<file path="src/rtl/mux4_rr_arbiter_pkg.sv">
// Shared definitions for the 4-requester round-robin mux arbiter.
//   arb_state_e : two-state arbiter FSM encoding (IDLE / GRANT)
//   SRC_*       : mux source index codes, {sel1,sel2} value per input a..d
//   onehot4     : index -> one-hot grant vector
package mux4_rr_arbiter_pkg;

    typedef enum logic {
        ST_IDLE  = 1'b0,
        ST_GRANT = 1'b1
    } arb_state_e;

    localparam logic [1:0] SRC_A = 2'd0;
    localparam logic [1:0] SRC_B = 2'd1;
    localparam logic [1:0] SRC_C = 2'd2;
    localparam logic [1:0] SRC_D = 2'd3;

    function automatic logic [3:0] onehot4(input logic [1:0] idx);
        return 4'b0001 << idx;
    endfunction

endpackage

</file>
<file path="src/rtl/mux4_rr_arbiter_if.sv">
// Handshake bundle between the four requesters and the arbiter.
//   req   : per-requester request (bit i wants mux input i)
//   grant : one-hot current owner, zero when idle
//   valid : a grant is active, mux output y is meaningful
//   sel1  : mux select MSB, sel2 : mux select LSB
// master = requester / mux side, slave = arbiter side.
interface mux4_rr_arbiter_if;
    logic [3:0] req;
    logic [3:0] grant;
    logic       valid;
    logic       sel1;
    logic       sel2;

    modport master (output req, input grant, valid, sel1, sel2);
    modport slave  (input req, output grant, valid, sel1, sel2);
endinterface

</file>
<file path="src/rtl/mux4_rr_arbiter_rr_pick4.sv">
// Combinational cyclic priority picker.
//   req      in  4 : candidate requests
//   ptr      in  2 : highest-priority index; search ptr, ptr+1, .. ptr+3 (mod 4)
//   excl_en  in  1 : when set, excl_idx is never picked
//   excl_idx in  2 : index to skip
//   found    out 1 : some eligible request exists
//   idx      out 2 : first eligible index from ptr (ptr when none found)
module rr_pick4 (
    input  logic [3:0] req,
    input  logic [1:0] ptr,
    input  logic       excl_en,
    input  logic [1:0] excl_idx,
    output logic       found,
    output logic [1:0] idx
);

    logic [1:0] cand;

    // Scan from the lowest priority up so the highest-priority hit is the last write.
    always_comb begin
        found = 1'b0;
        idx   = ptr;
        cand  = ptr;
        for (int k = 3; k >= 0; k--) begin
            cand = ptr + 2'(k);
            if (req[cand] && !(excl_en && (cand == excl_idx))) begin
                found = 1'b1;
                idx   = cand;
            end
        end
    end

endmodule

</file>
<file path="src/rtl/mux4_rr_arbiter.sv">
// Round-robin arbiter sharing a 4:1 single-bit mux between four requesters.
// A grant is held while the owner requests, up to MAX_HOLD cycles when others
// are waiting (MAX_HOLD=0 disables the limit). All outputs are registered:
// req sampled at edge N shows up on grant/sel/valid after edge N.
//   clk   in : clock, rising edge
//   rst   in : synchronous active-high reset
//   bus      : slave side of mux4_rr_arbiter_if (req in; grant/valid/sel1/sel2 out)
module mux4_rr_arbiter
    import mux4_rr_arbiter_pkg::*;
#(
    parameter int MAX_HOLD = 8,
    parameter int HOLD_W   = 4
) (
    input  logic               clk,
    input  logic               rst,
    mux4_rr_arbiter_if.slave   bus
);

    localparam bit              TIMEOUT_EN = (MAX_HOLD != 0);
    // Without a limit the counter just parks at all-ones instead of wrapping.
    localparam logic [HOLD_W-1:0] HOLD_CAP = TIMEOUT_EN ? HOLD_W'(MAX_HOLD) : '1;

    arb_state_e        state_q, state_d;
    logic [1:0]        ptr_q,   ptr_d;
    logic [HOLD_W-1:0] hold_q,  hold_d;
    logic [3:0]        grant_q, grant_d;
    logic [1:0]        sel_q,   sel_d;
    logic              valid_q, valid_d;

    logic [1:0] owner;
    logic [1:0] pick_ptr;
    logic       pick_excl;
    logic       pick_found;
    logic [1:0] pick_idx;

    // sel_q always holds the current owner while in GRANT.
    assign owner = sel_q;

    // In GRANT every handoff searches from owner+1 with the owner last/excluded;
    // on release the owner is not requesting, so excluding it changes nothing.
    assign pick_ptr  = (state_q == ST_GRANT) ? (owner + 2'd1) : ptr_q;
    assign pick_excl = (state_q == ST_GRANT);

    rr_pick4 u_pick (
        .req      (bus.req),
        .ptr      (pick_ptr),
        .excl_en  (pick_excl),
        .excl_idx (owner),
        .found    (pick_found),
        .idx      (pick_idx)
    );

    always_comb begin
        state_d = state_q;
        ptr_d   = ptr_q;
        hold_d  = hold_q;
        grant_d = grant_q;
        sel_d   = sel_q;
        valid_d = valid_q;

        case (state_q)
            ST_IDLE: begin
                if (pick_found) begin
                    state_d = ST_GRANT;
                    grant_d = onehot4(pick_idx);
                    sel_d   = pick_idx;
                    valid_d = 1'b1;
                    hold_d  = HOLD_W'(1);
                end
            end
            ST_GRANT: begin
                if (!bus.req[owner]) begin
                    // Release wins over timeout.
                    ptr_d = owner + 2'd1;
                    if (pick_found) begin
                        grant_d = onehot4(pick_idx);
                        sel_d   = pick_idx;
                        hold_d  = HOLD_W'(1);
                    end else begin
                        state_d = ST_IDLE;
                        grant_d = 4'b0000;
                        valid_d = 1'b0;
                        hold_d  = '0;
                    end
                end else if (TIMEOUT_EN && (hold_q == HOLD_CAP)) begin
                    hold_d = HOLD_W'(1);
                    if (pick_found) begin
                        ptr_d   = owner + 2'd1;
                        grant_d = onehot4(pick_idx);
                        sel_d   = pick_idx;
                    end
                end else if (hold_q != HOLD_CAP) begin
                    hold_d = hold_q + HOLD_W'(1);
                end
            end
            default: begin
                state_d = ST_IDLE;
            end
        endcase
    end

    always_ff @(posedge clk) begin
        if (rst) begin
            state_q <= ST_IDLE;
            ptr_q   <= 2'd0;
            hold_q  <= '0;
            grant_q <= 4'b0000;
            sel_q   <= SRC_A;
            valid_q <= 1'b0;
        end else begin
            state_q <= state_d;
            ptr_q   <= ptr_d;
            hold_q  <= hold_d;
            grant_q <= grant_d;
            sel_q   <= sel_d;
            valid_q <= valid_d;
        end
    end

    assign bus.grant = grant_q;
    assign bus.valid = valid_q;
    assign bus.sel1  = sel_q[1];
    assign bus.sel2  = sel_q[0];

endmodule

</file>
<file path="src/flat_wrapper.sv">
// flat-port wrapper written by rule: the top's interface ports become plain ports
module mux4_rr_arbiter_flat import mux4_rr_arbiter_pkg::*;
#(
    parameter int MAX_HOLD = 8,
    parameter int HOLD_W   = 4
)
  (clk, rst, bus_req, bus_grant, bus_valid, bus_sel1, bus_sel2);
  mux4_rr_arbiter_if bus_i ();
  input  logic clk;
  input  logic rst;
  input wire logic [$bits(bus_i.req)-1:0] bus_req;
  output wire logic [$bits(bus_i.grant)-1:0] bus_grant;
  output wire logic [$bits(bus_i.valid)-1:0] bus_valid;
  output wire logic [$bits(bus_i.sel1)-1:0] bus_sel1;
  output wire logic [$bits(bus_i.sel2)-1:0] bus_sel2;
  assign bus_i.req = bus_req;
  assign bus_grant = bus_i.grant;
  assign bus_valid = bus_i.valid;
  assign bus_sel1 = bus_i.sel1;
  assign bus_sel2 = bus_i.sel2;
  mux4_rr_arbiter #(.MAX_HOLD(MAX_HOLD), .HOLD_W(HOLD_W)) u_core (.clk(clk), .rst(rst), .bus(bus_i));
endmodule
</file>
<file path="config.mk">
export PLATFORM = ihp-sg13g2
export DESIGN_NAME = mux4_rr_arbiter_flat
export DESIGN_NICKNAME = d
export VERILOG_FILES = /design/src/rtl/mux4_rr_arbiter_pkg.sv /design/src/rtl/mux4_rr_arbiter_if.sv /design/src/rtl/mux4_rr_arbiter_rr_pick4.sv /design/src/rtl/mux4_rr_arbiter.sv /design/src/flat_wrapper.sv
export SDC_FILE = /design/constraint.sdc
export NUM_CORES = 1
export LEC_CHECK = 0
export BUFFER_PORTS_ARGS = -buffer_cell sg13g2_buf_2
export CAP_MARGIN = 20
export CORE_AREA = 20 20 83 86
export DETAILED_ROUTE_END_ITERATION = 8
export DIE_AREA = 0 0 103 106
export HOLD_SLACK_MARGIN = 0.02
export PLACE_DENSITY = 0.85
export SLEW_MARGIN = 5
export SYNTH_ARGS = -nofsm -noshare
export SYNTH_HDL_FRONTEND = slang
export SYNTH_SLANG_ARGS = --single-unit
</file>
<file path="constraint.sdc">
create_clock -name clk -period 2.5 [get_ports clk]
set_input_delay 0.5 -clock clk [delete_from_list [all_inputs] [get_ports clk]]
set_output_delay 0.5 -clock clk [all_outputs]
set_load 0.02 [all_outputs]
</file>
# Yosys cells after proc, flatten, opt, wreduce, memory -nomap -nowiden
# Cells that the tools add are included.
# word_totals
reg_bits,14
input_bits,6
# op_classes
add_sub_neg,5
magnitude_cmp,5
n_eq_ne,13
shift,1
n_mux,44
n_bitwise,1
n_reduce_logical,15
# ops
op,count
$mux W4,8
$mux W2,11
$pmux W4 S2,2
$lt A2 B3 Y1 const B,5
$mux W1,15
$bmux W1 S2,5
$eq A2 B2 Y1,4
$logic_and A1 B1 Y1,8
$ne A4 B4 Y1 const B,2
$ne A2 B2 Y1 const B,3
$reduce_and A3 Y1,2
$add A2 B1 Y2 const B,2
$add A2 B2 Y2 const B,2
$add A4 B1 Y4 const B,1
$eq A4 B4 Y1 const B,1
$logic_not A1 Y1,4
$ne A2 B1 Y1 const B,2
$pmux W1 S2,2
$pmux W2 S2,1
$shl A1 B2 Y4 const A,1
$ne A3 B3 Y1 const B,1
$reduce_and A2 Y1,1
$not A1 Y1,1

# Logic depth before layout (Yosys ltp)
# Gate-level depths: netlist of run 1.
# depth
word_depth,16
mapped_depth,7
mapped_depth_nobuf,6

# By module
# From an unflattened synthesis of run 1, not the netlist that was laid out.
# unflattened
hier_cells,141
hier_area_um2,2030.3
# modules_own_cells
module,instances,cells_each,area_per_inst_um2
mux4_rr_arbiter,1,90,1471.4
rr_pick4,1,51,558.8

# Least setup slack after synthesis of run 1
# Ideal clock, no wire load.
# synth_timing
kind,input -> register
start,input port bus_req[3]
end,register u_core.ptr_q[0]
setup_time_ps,122
arrival_ps,1322
required_ps,2378
slack_ps,1056
stages,6
path_buffers,1
cell_sequence,buf_8 > mux2_2 > mux2_2 > nor2b_1 > a221oi_1 > mux2_1
# synth_via
elab_chain_cells,9
# synth_lines
element,line_no,source
"start, declared",flat_wrapper.sv:11,input wire logic [$bits(bus_i.req)-1:0] bus_req;
$bmux W1 S2,mux4_rr_arbiter_rr_pick4.sv:26,if (req[cand] && !(excl_en && (cand == excl_idx))) begin
$mux W1 (not written as such),mux4_rr_arbiter_rr_pick4.sv:26,
$logic_and A1 B1 Y1,mux4_rr_arbiter_rr_pick4.sv:26,
$mux W1 (4 in a row),mux4_rr_arbiter_rr_pick4.sv:26,
$ne A2 B1 Y1 (no source line),n/a,
$reduce_and A3 Y1 (no source line),n/a,
"end signal, assigned",mux4_rr_arbiter.sv:112,ptr_q <= ptr_d;
"end, declared",mux4_rr_arbiter.sv:24,"logic [1:0] ptr_q, ptr_d;"
# Several ways; a longest one is shown, not always the timed one. The select of a mux whose other input is x is not followed.
# A chain may end at the register's enable or synchronous reset.

# Final worst setup path of run 1
# layout_timing
start,input port bus_req[1]
end,register u_core.ptr_q[1]
# The elaborated chain is that of the path after synthesis.

==> impl_summary.md, run 1 <==
Outcome
The run finished with clean final reports.

Global routing
The first global-routing pass estimated 7120 um of wire. The maximum number of pins on one net before global-route repair is 9. For this run the aggregate overflow at the end of global routing stands at 0.

The number of global-route vias before repair is around 1.2k. The initial antenna violation count is 0. In the global route stage, overall resource usage came out at 5.73%.

Critical path
The classification of the worst setup path is in2reg. The data required time of the worst path is 2560 ps. The sum of buffers and inverters on the critical path is 2. The worst setup path is launched from an input pin.

The signal on the critical path passes through buf_2 > buf_1 > mux2_2 > mux2_2 > nor2b_1 > a221oi_1 > mux2_1. Along the worst path, the maximum fanout reaches 8. The delay of the slowest critical-path stage is approximately 280 ps. The largest individual stage delay along the critical path comes from the cell sg13g2_a221oi_1. Among cell families on the critical path, the largest total delay comes from multiplexers. The dominant cell type by count on the critical path is sg13g2_mux2_2. The sort of element at the end of the critical path is a register. Data arrives at the worst endpoint at 1640 ps.

Clocking
The longest clock path from root to sink contains 2 buffers. The clock slew at the register clock pins of the worst setup and hold paths is 70 ps. In this run the clock root is driven by a sg13g2_buf_2. The number of gates resized after CTS is 0. The total clock buffers created by CTS is 3. The clock drives 14 sinks. The clock latency at the later pin of the worst-skew pair is between 150 and 200 ps. The hold buffer count at cts is 0. CTS built an H-tree with a depth of 1. The buffer count from post-CTS setup fixing is 0.

TritonCTS built the clock tree.

Power
In this run the power density over the cells is around 260 mW/mm^2. The maximum vdd ir drop is 0.00255 V. Total power for the finished layout comes to about 600 uW. For this design the static power due to leakage is slightly below 100 nW.

Min path
The class of the tightest hold or removal check is reg2reg.

Placement
The post-placement worst setup slack is around 760 ps. Once placement finished, the instance area stood at about 0.0023 sq mm. The number of buffers inserted by port buffering is 12. The HPWL after detailed placement is 3340 um. The congestion estimate from routability-driven global placement came to around 0.47.

Synthesis
Synthesis inferred 14 register bits. In the synthesized netlist, the cells that appear most often are sg13g2_a21oi_1 (15), sg13g2_nor2_1 (15), sg13g2_dfrbpq_1 (14), sg13g2_o21ai_1 (13), sg13g2_nand2_1 (11). The netlist area before placement is ~0.0022 sq mm. For this run, the number of Yosys warnings is 1.

By area the synthesized netlist is led by sg13g2_dfrbpq_1 (31%), sg13g2_buf_8 (6.3%), sg13g2_a21oi_1 (6.1%), sg13g2_o21ai_1 (5.3%), sg13g2_nor2_1 (4.9%). The fraction of post-synthesis cell area in the top cell type by area is slightly above 30%. The sequential share of the synthesized area is between 30% and 40%. The dominant synthesized flop cell is sg13g2_dfrbpq_1. The library cell with the largest summed area after synthesis is sg13g2_dfrbpq_1.

The number of standard cells after synthesis is between 150 and 200. Each instance of the synthesized netlist takes up on average between 10 and 15 sq um. The number of distinct library cell variants in the gate-level netlist after synthesis is 32.

Routing
The routed layout has about 1.2k vias. Once detail routing completed, the nets flagged for antenna violations numbered 0. After detailed routing, the number of remaining DRC violations is 0.

After detailed routing, the average wire length per cell comes to about 22 um. The first detailed-routing pass took 4 iterations. After detailed routing, the total wire length is slightly above 4000 um. The number of DRC violations after detailed-routing iteration 0 is 64. The per-cell via count in the routed design is 6.18.

Layout
The area added between synthesis and finish is 4.55%. The finished layout cell area is approximately 0.0023 sq mm. The ratio of cells with drive above 1 in the final layout is 14.0%. In the final layout, flip-flops and latches occupy 686 sq um. Fill cells in the final layout number roughly 200. The antenna cell count is 0. At the end of the flow, the number of nets in the layout was a little under 200. The area used by multi-input combinational logic is 0.00130 sq mm.

Floorplan
The floorplan die area is between 0.01 and 0.015 sq mm. The die is 106 um tall. The starting density of the core is between 50% and 60%. The inserted tap cell count is 0. The core region is 0.00377 sq mm. The floorplan step set the die width to about 100 um.

The number of I/O pins is 13. The floorplan has 16 rows.

Job
The tool flagged a number of max-cap violations equal to 0.

STA
The time the final worst path needs with I/O delays and setup is around 1600 ps. The pin slew with the least headroom to its limit is 294 ps. Setup repair after global routing left no endpoint under its margin. The number of max-fanout violations in the final report came to 0.

Measured against its own limit, the worst slew margin works out to between 80% and 90%. The number of slew-limit violations in the final report is 0. The clock arrives with slightly above 4 ps of skew.

The final worst-path cycle share is a little over three fifths. Setup total negative slack on the finished layout was measured at 0 ps. Static timing analysis puts the maximum clock frequency at between 0.6 and 0.7 GHz. The final number of hold-violating endpoints came to 0. The worst path setup slack after routing is 919 ps.

The setup-violating endpoint count in the final report is 0.
path summary, 6_finish.rpt:
check / startpoint / endpoint / slack [ps] / depth (start not counted)
setup / recovery: bus_req[1] / u_core.ptr_q[1] / 920 / 7
hold / removal: u_core.bus.grant[2] / u_core.bus.grant[2] / 310 / 2
setup reg to reg: u_core.owner[0] / u_core.ptr_q[1] / 950 / 7
hold reg to reg: u_core.bus.grant[2] / u_core.bus.grant[2] / 310 / 2
cell families after synthesis:
| family | Yosys count | share of synthesized area, % |
|---|---|---|
| compound gates | 39 | 17.5 |
| buf+inv | 16 | 10.6 |
| mux | 8 | 6.91 |
| xor+xnor | 3 | 1.95 |
| other cells | 1 | 0.325 |
| simple gates | 76 | 32.0 |
| flops | 14 | 30.7 |
tightest hold or removal path, cell delays in order (launching register included):
cell             delay, ps
sg13g2_dfrbpq_1        190
sg13g2_nand3b_1         50
sg13g2_o21ai_1          40
cell type report:
class,count,share of cell area (%)
multi-input cells,126,55.8
flip-flops and latches,14,29.4
tie cells,14,4.35
repair buffers,21,7.46
clock buffers,3,1.17
inverters,8,1.86
per-layer routing:
layer / track usage (%) / vias to the layer above / wire (um)
Metal5: 0 / - / 0
Metal4: 0.322 / 0 / 251
Metal1: - / 606 / -
Metal2: 16.2 / 488 / 2240
Metal3: 7.74 / 56 / 1630
sequential cells by signal (all words and copies together) (netlist names):
register,count
u_core.bus.grant,4
u_core.bus.valid,1
u_core.hold_q,4
u_core.owner,2
u_core.pick_excl,1
u_core.ptr_q,2
metrics by stage:
step / util (%) / instances / hold WS [ps]
2_1_floorplan: - / 170 / 308
3_3_place_gp: 61.2 / 183 / 288
3_5_place_dp: 61.2 / 183 / 296
4_1_cts: 61.9 / 186 / 315
5_1_grt: 61.9 / 186 / 322
6_report: 61.9 / 186 / 307
power breakdown:
part	internal (mW)	total (mW)	switching, mW
clock network	0.0241	0.0643	0.0401
registers	0.332	0.351	0.0189
logic	0.0823	0.186	0.103
cell usage in the layout, fill, tap and decap left out:
cell type and instances:
sg13g2_a21oi_1 15, sg13g2_nor2_1 15, sg13g2_buf_2 15, sg13g2_dfrbpq_1 14, sg13g2_tiehi 14, sg13g2_o21ai_1 13, sg13g2_nand2_1 11, sg13g2_buf_1 9
sg13g2_inv_1 8, sg13g2_nor2b_1 7, sg13g2_nand3b_1 6, sg13g2_nor3_1 6, sg13g2_nand2b_1 5, sg13g2_mux2_2 5, sg13g2_a21o_1 5, sg13g2_and2_1 4
sg13g2_nor4_1 4, sg13g2_a22oi_1 4, sg13g2_or2_1 3, sg13g2_or2_2 3, sg13g2_and3_1 3, sg13g2_mux2_1 3, sg13g2_nand3_1 3, sg13g2_xnor2_1 2
sg13g2_nor3_2 2, sg13g2_nand4_1 2, sg13g2_xor2_1 1, sg13g2_or3_1 1, sg13g2_or4_1 1, sg13g2_a221oi_1 1, sg13g2_a21oi_2 1
No activity file was read; power rests on OpenSTA's default activity.
==> run 2: changes to the inputs <==
--- a/config.mk
+++ b/config.mk
@@ -5,13 +5,14 @@
 export SDC_FILE = /design/constraint.sdc
 export NUM_CORES = 1
 export LEC_CHECK = 0
+export ABC_AREA = 1
 export BUFFER_PORTS_ARGS = -buffer_cell sg13g2_buf_2
 export CAP_MARGIN = 20
 export CORE_AREA = 20 20 83 86
 export DETAILED_ROUTE_END_ITERATION = 8
 export DIE_AREA = 0 0 103 106
 export HOLD_SLACK_MARGIN = 0.02
-export PLACE_DENSITY = 0.85
+export PLACE_DENSITY = 0.75
 export SLEW_MARGIN = 5
 export SYNTH_ARGS = -nofsm -noshare
 export SYNTH_HDL_FRONTEND = slang
==> constraint.sdc (replaced) <==
create_clock -name clk -period 1.6 [get_ports clk]
set_input_delay 0.32 -clock clk [delete_from_list [all_inputs] [get_ports clk]]
set_output_delay 0.32 -clock clk [all_outputs]
set_load 0.02 [all_outputs]
==> impl_summary.md, run 2 <==
Routing
The wire length reported by the detailed router came to 3620 um (-12%). The detail-routed net length per standard cell was 18.2 um (-18%). The sum of Metal3 wire segment lengths after detailed routing was 1290 um (-21%). The number of remaining DRC errors is 0 (unchanged). The number of routed nets with antenna violations was 0 (unchanged). The per-cell via count in the routed design is 5.45 (-12%). The total Metal4 wirelength after detailed routing was 186 um (-26%).

The detailed-route via count is 1085 (-5.7%). The wire length on Metal2 was 2140 um (-4.6%). The count of TritonRoute iterations in the first routing pass is 4 (unchanged). The number of DRC violations after detailed-routing iteration 0 is 97 (+52%).

Layout
The most frequent standard cell in the layout excluding fill and tap cells is sg13g2_nand2_1. Compared with the post-synthesis result, the final layout area differs by 17.8%. In the layout the commonest cells are sg13g2_nand2_1 (41), sg13g2_buf_2 (20), sg13g2_inv_1 (17), sg13g2_buf_1 (14), sg13g2_tiehi (14). The final design utilization came to 58.8% (-3.1 points). The finished layout cell area is 0.00222 sq mm (-5.0%). The total number of nets in the final design came to 207 (+6.7%). The antenna cell count came to 0 (unchanged). The ratio of cells with drive above 1 in the final layout came to 19.6% (+5.6 points).

Floorplan
The inserted tap cell count is 0 (unchanged). The starting density of the core is 49.9% (-9.3 points). The overall die height is 106 um (unchanged).

The floorplan die area is 0.0109 sq mm (unchanged). The area of the core was 0.00377 sq mm (unchanged). The placement row count came to 16 (unchanged). The number of I/O pins is 13 (unchanged). The horizontal die dimension was 103 um (unchanged).

Synthesis
In the post-synthesis netlist, the biggest area contributors are sg13g2_dfrbpq_1 (36%), sg13g2_nand2_1 (16%), sg13g2_a21oi_1 (6.3%), sg13g2_nand3_1 (6.3%), sg13g2_nor2_1 (5.0%). The per-instance average area after synthesis is 12.2 sq um (-15%). The number of standard cells after synthesis is 155 (-1.3%).

sg13g2_dfrbpq_1 takes more of the synthesized area than any other cell. The netlist area before placement came to 0.00188 sq mm (-16%). The Yosys warning count is 1 (unchanged).

The number of synthesized register bits is 14 (unchanged). The number of distinct library cell variants in the gate-level netlist after synthesis came to 24 (-25%). The fraction of post-synthesis cell area in the top cell type by area is 36.4% (+5.7 points). The dominant synthesized flop cell is sg13g2_dfrbpq_1.

The most repeated cell in the gate-level netlist after synthesis is sg13g2_nand2_1. The sequential share of the synthesized area came to 36.4% (+5.7 points). Sorting the synthesized cells by how often they occur yields sg13g2_nand2_1 (42), sg13g2_inv_1 (17), sg13g2_dfrbpq_1 (14).

Clocking
The number of H-tree branching levels was 1 (unchanged). The deepest clock path buffer count came to 2 (unchanged). The cell sitting at the root of the clock tree is a sg13g2_buf_2.

The hold buffer count at cts is 0 (unchanged). The clock latency at the later pin of the worst-skew pair came to 180 ps (about the same). The total clock buffers created by CTS is 3 (unchanged). The clock slew at the register clock pins of the worst setup and hold paths was 80 ps (about the same). The CTS tree is done. The number of sinks on the clock net is 14 (unchanged).

STA
The fmax is 0.663 GHz. The setup-violating endpoint count in the final report is 0 (unchanged). Subtracting the final worst setup slack from the clock period gives 1510 ps.

The worst setup skew after layout is 8.94 ps (+4.88 ps). Setup repair after global routing could not meet its margin everywhere. The number of max-fanout violations in the final report is 0 (unchanged). The worst path setup slack after routing is 91.5 ps (-828 ps). The final number of hold-violating endpoints is 0 (unchanged). The relative max-transition margin is 93.8% (+5.5 points). The pin slew with the least headroom to its limit came to 156 ps (-137 ps).

The final worst-path cycle share is approximately 94%. The number of slew-limit violations in the final report is 0 (unchanged).

Placement
The post-placement worst setup slack is 43.7 ps (-720 ps). The cell area reported after detailed placement is 0.00210 sq mm (-9.1%). The final weighted congestion in routability-driven placement was 0.481 (+2.1%). The final HPWL from detailed placement is 2880 um (-14%). The number of buffers inserted by port buffering is 12 (unchanged).

Global routing
The maximum number of pins on one net before global-route repair is 9 (unchanged). The number of global-route vias before repair came to 966 (-18%). The global routing usage summed across all routing layers is 4.58% (-1.2 points). The wire length of the first global-routing pass is 5590 um (-21%). The final global-route overflow total is 0 (unchanged).

The initial antenna violation count came to 0 (unchanged).

Power
The part of the total power dissipated in combinational logic was 52.0% (+21 points). The internal power is 970 uW (+120%). The maximum vdd ir drop was 0.00455 V (+79%). The share of total power consumed by net switching is 39.1% (+12 points). The share of power burned in registers is 41.4% (-17 points).

The clock power share is 6.6% (-4.1 points). The net switching component of the power is 624 uW (+280%). The total power density per cell area came to 718 mW/mm^2 (+180%). The leakage dissipation came to 104 nW (+5.2%).

Critical path
The data required time of the worst path was 1660 ps (-900 ps). In this run the critical register-to-register path is captured at u_core.bus.grant[1]. The maximum fanout along the worst path is 8 (unchanged). The critical path in this run is classified as reg2reg. The number of cells on the worst reg-to-reg path is 14 (+7).

The sort of element at the end of the critical path is a register. The beginning of the worst register-to-register path is u_core.pick_excl. The nature of the critical path startpoint is a register. The arrival time at the worst endpoint is 1570 ps (-70 ps). The register-to-register path setup slack is 90 ps (-860 ps).

Outcome
The flow ran to the end, and the final reports show no timing, DRC or antenna violations.

Min path
The worst-case hold path end point is u_core.owner[0]. The tightest min-delay check is of the in2reg type. The hold path depth came to 2 (unchanged). The startpoint of the most critical hold path is rst.

Job
The number of max-capacitance violations reported is 0 (unchanged).
==> run 2: cell types whose count changed after synthesis, moves of 5 or more <==
cell and delta:
sg13g2_inv_1 +9, sg13g2_a21o_1 -5, sg13g2_mux2_2 -5, sg13g2_nand3_1 +10
sg13g2_nand3b_1 -6, sg13g2_nand2_1 +31
==> run 2: logic make-up (layout without fill, tap and decap cells) <==
logic type / after synthesis / after routing / synth area share, %
AND/OR/NAND/NOR: 91 / 91 / 40.0
AO/OA/AOI/OAI: 26 / 26 / 13.5
buffers and inverters: 22 / 53 / 8.96
flip-flops: 14 / 14 / 36.4
other: 1 / 14 / 0.385
XOR/XNOR: 1 / 1 / 0.771
==> run 2: repair_timing <==
| action | in CTS | in global routing |
|---|---|---|
| endpoints found under the setup margin | 0 | 14 |
| resized for setup | 0 | 9 |
| setup buffers | 0 | 9 |
==> run 2: power by group through the flow <==
stage	logic, mW	clock network, mW	registers (mW)
6_report	0.830	0.105	0.660
5_1_grt	0.930	0.121	0.666
4_1_cts	0.767	0.110	0.657
3_5_place_dp	0.764	0	0.668
3_3_place_gp	0.746	0	0.664
2_1_floorplan	0.526	0	0.705
==> run 2: metal layers <==
layer | share of wire, % | GRT usage (%)
Metal2 | 59 | 13.6
Metal3 | 36 | 5.89
Metal4 | 5.1 | 0
Metal5 | 0 | 0
==> run 2: critical path, stage by stage, from the launching register on <==
cell	delay, ps
sg13g2_dfrbpq_2	210
sg13g2_nand2_2	40
sg13g2_o21ai_1	60
sg13g2_buf_2	120
sg13g2_buf_1	80
sg13g2_o21ai_1	100
sg13g2_buf_2	130
sg13g2_inv_1	50
sg13g2_a21oi_2	110
sg13g2_nor2_2	80
sg13g2_nor2_2	110
sg13g2_nand3_1	130
sg13g2_nor2b_1	80
sg13g2_nor2b_1	40
sg13g2_nor2_1	50
==> run 2: how the worst max path moves through the flow <==
stage | startpoint | end | slack (ps) | depth (start not counted)
after global routing | u_core.owner[0] | u_core.bus.grant[0] | -40 | 15
after floorplan | u_core.owner[0] | u_core.bus.grant[0] | 180 | 14
after detailed placement | u_core.pick_excl | u_core.hold_q[1] | 40 | 10
after global placement | u_core.pick_excl | u_core.hold_q[3] | 120 | 10
final | u_core.pick_excl | u_core.bus.grant[1] | 90 | 14
after CTS | u_core.pick_excl | u_core.ptr_q[1] | 20 | 12
==> run 2: per-stage QoR <==
step	total power, mW	TNS (ps)	hold WS (ps)	instances
floorplan	1.23	0	289	168
global placement	1.41	0	306	187
detailed placement	1.43	0	323	187
CTS	1.53	0	270	190
global route	1.72	-125	269	199
finish	1.59	0	277	199
==> run 2: final cells by class <==
class                           count  area (sq um)
Fill cell                         224          1550
Multi-Input combinational cell    118          1040
Sequential cell                    14           691
Timing Repair Buffer               31           256
Inverter                           19           107
Tie cell                           14           102
Clock buffer                        3          27.2
==> run 3: changes to the inputs <==
--- a/config.mk
+++ b/config.mk
@@ -12,6 +12,7 @@
 export DETAILED_ROUTE_END_ITERATION = 8
 export DIE_AREA = 0 0 103 106
 export HOLD_SLACK_MARGIN = 0.02
+export MAX_ROUTING_LAYER = Metal4
 export PLACE_DENSITY = 0.75
 export SLEW_MARGIN = 5
 export SYNTH_ARGS = -nofsm -noshare
==> impl_summary.md, run 3 (synthesis gave the netlist of run 2 again) <==
Power
The part of the total power dissipated in combinational logic was 52.1% (about the same). The share of power burned in registers came to 41.4% (about the same). The clock power share came to 6.5% (about the same). The net switching component of the power is 624 uW (about the same). The maximum vdd ir drop is 0.00463 V (+1.7%).

The share of total power consumed by net switching came to 39.1% (about the same). The post-route total power was 1.59 mW (about the same). The leakage dissipation was 104 nW (unchanged).

The internal power came to 970 uW (about the same). The total power density per cell area was 719 mW/mm^2 (about the same).

Global routing
The final global-route overflow total was 0 (unchanged). The maximum number of pins on one net before global-route repair is 9 (unchanged). The wire length of the first global-routing pass came to 5600 um (+0.13%).

The global routing usage summed across all routing layers is 6.43% (+1.9 points). The initial antenna violation count is 0 (unchanged). The number of global-route vias before repair came to 971 (+0.52%).

Floorplan
The inserted tap cell count is 0 (unchanged). The starting density of the core came to 49.9% (unchanged). The floorplan die area was 0.0109 sq mm (unchanged). The overall die height came to 106 um (unchanged). The horizontal die dimension is 103 um (unchanged). The area of the core is 0.00377 sq mm (unchanged). The placement row count is 16 (unchanged). The number of I/O pins came to 13 (unchanged).

Routing
The number of DRC violations after detailed-routing iteration 0 is 74 (-24%). The detailed-route via count is 1086 (+0.092%). The number of remaining DRC errors was 0 (unchanged). The detail-routed net length per standard cell is 18.2 um (+0.14%). The per-cell via count in the routed design is 5.46 (about the same). The number of routed nets with antenna violations was 0 (unchanged).

The count of TritonRoute iterations in the first routing pass is 4 (unchanged). The wire length reported by the detailed router came to 3620 um (+0.14%).

STA
The final number of hold-violating endpoints is 0 (unchanged). The fmax is 0.662 GHz (about the same). The relative max-transition margin was 93.8% (about the same).

The number of slew-limit violations in the final report is 0 (unchanged). Setup repair after global routing could not meet its margin everywhere. The worst path setup slack after routing is 90.4 ps (-1.08 ps).

The pin slew with the least headroom to its limit is 157 ps (+0.211 ps). The time the final worst path needs with I/O delays and setup was 1510 ps (+1.08 ps). The number of max-fanout violations in the final report is 0 (unchanged). The final worst-path cycle share was 94.3% (about the same).

The setup-violating endpoint count in the final report is 0 (unchanged). The worst setup skew after layout was 7.44 ps (-1.50 ps).

Clocking
The hold buffer count at cts is 0 (unchanged). The clock latency at the later pin of the worst-skew pair is 170 ps (about the same). TritonCTS built the clock tree.

The number of sinks on the clock net is 14 (unchanged). The deepest clock path buffer count was 2 (unchanged). The clock root buffer is sg13g2_buf_2. The total clock buffers created by CTS is 3 (unchanged).

The clock slew at the register clock pins of the worst setup and hold paths is 80 ps (about the same). The number of H-tree branching levels came to 1 (unchanged).

Layout
The ratio of cells with drive above 1 in the final layout came to 19.6% (unchanged). The library cell used most frequently in the layout, excluding fill and tap cells, is sg13g2_nand2_1. In the layout the commonest cells are sg13g2_nand2_1 (41), sg13g2_buf_2 (20), sg13g2_inv_1 (17), sg13g2_buf_1 (14), sg13g2_tiehi (14).

The antenna cell count is 0 (unchanged). The total number of nets in the final design is 207 (unchanged). The fill cell instance count of the final layout came to 224 (unchanged). The area added between synthesis and finish is 17.8% (unchanged).

Critical path
The maximum fanout along the worst path is 8 (unchanged). The startpoint identified for the worst register-to-register timing path is u_core.pick_excl. The number of cells on the worst reg-to-reg path is 15 (+1).

The arrival time at the worst endpoint is 1570 ps (about the same). The terminus of the critical flop-to-flop path is u_core.bus.grant[3]. The nature of the critical path startpoint is a register. The dominant cell type by count on the critical path is sg13g2_nand2_1.

The slowest cell on the critical path is sg13g2_dfrbpq_2. The register-to-register path setup slack came to 90 ps (about the same). The sort of element at the end of the critical path is a register.

The signal on the critical path passes through nand2_2 > o21ai_1 > buf_2 > buf_1 > o21ai_1 > buf_2 > inv_1 > a21oi_2 > nand2_1 > nand2_1 > nand2_1 > nand2_1 > nor2b_1 > nor2b_1 > nor2b_2. The delay of the slowest critical-path stage was 210 ps (about the same). The critical path is of the reg2reg type. The data required time of the worst path is 1660 ps (about the same).

Outcome
The run finished with clean final reports.

Placement
The final HPWL from detailed placement is 2880 um (unchanged). The number of buffers inserted by port buffering is 12 (unchanged). The final weighted congestion in routability-driven placement is 0.590 (+23%). The post-placement worst setup slack is 43.7 ps (unchanged).

Min path
The startpoint of the most critical hold path is rst. The worst-case hold path end point is u_core.owner[0]. The hold path depth is 2 (unchanged). The min-delay analysis places its worst path in the category in2reg.

Job
The number of max-capacitance violations reported is 0 (unchanged).
## run 3: layout make-up
class	instances	area, sq um	share of cell area, %
clock buffer	3	27.2	1.23
inverter	19	107	4.82
multi-input combinational	118	1040	46.7
sequential	14	691	31.2
tie	14	102	4.58
timing repair buffer	31	256	11.5
## run 3: worst max path at each step
stage	startpoint	end	slack (ps)	cells past startpoint
6_report	u_core.pick_excl	u_core.bus.grant[3]	90	15
5_1_grt	u_core.owner[0]	u_core.bus.grant[0]	-40	15
4_1_cts	u_core.pick_excl	u_core.ptr_q[1]	20	12
3_5_place_dp	u_core.pick_excl	u_core.hold_q[1]	40	10
3_3_place_gp	u_core.pick_excl	u_core.hold_q[3]	120	10
2_1_floorplan	u_core.owner[0]	u_core.bus.grant[0]	180	14
## run 3: what timing repair did
action,CTS,global route
gates resized for setup,0,9
setup buffers,0,9
setup endpoints to repair,0,14
## run 3: critical path: cells and delay by family, from the launching register on
kind,cells,cell delay (ps)
AOI/OAI and AO/OA,3,270
and+or+nand+nor,8,530
DFF,1,210
buffers and inverters,4,380
## run 3: power by group through the flow
stage / sequential (mW) / combinational [mW] / clock [mW]
6_report: 0.661 / 0.830 / 0.104
4_1_cts: 0.657 / 0.767 / 0.110
2_1_floorplan: 0.705 / 0.526 / 0
5_1_grt: 0.666 / 0.930 / 0.121
3_3_place_gp: 0.664 / 0.746 / 0
3_5_place_dp: 0.668 / 0.764 / 0
## run 3: stage by stage
step | utilization, % | TNS, ps | area (sq um) | hold WS, ps | std cells
after global routing | 58.8 | -125 | 2220 | 269 | 199
after CTS | 56.3 | 0 | 2120 | 270 | 190
final | 58.8 | 0 | 2220 | 279 | 199
after floorplan | - | 0 | 1980 | 289 | 168
after global placement | 55.6 | 0 | 2100 | 306 | 187
after detailed placement | 55.6 | 0 | 2100 | 323 | 187
## run 3: layer usage
metal	vias to the layer above	wire length, um	global-route usage (%)	share of wire (%)
Metal5	-	0	-	0
Metal4	0	135	0	3.7
Metal3	25	1290	5.89	35
Metal2	478	2200	13.6	61
Metal1	583	-	-	-
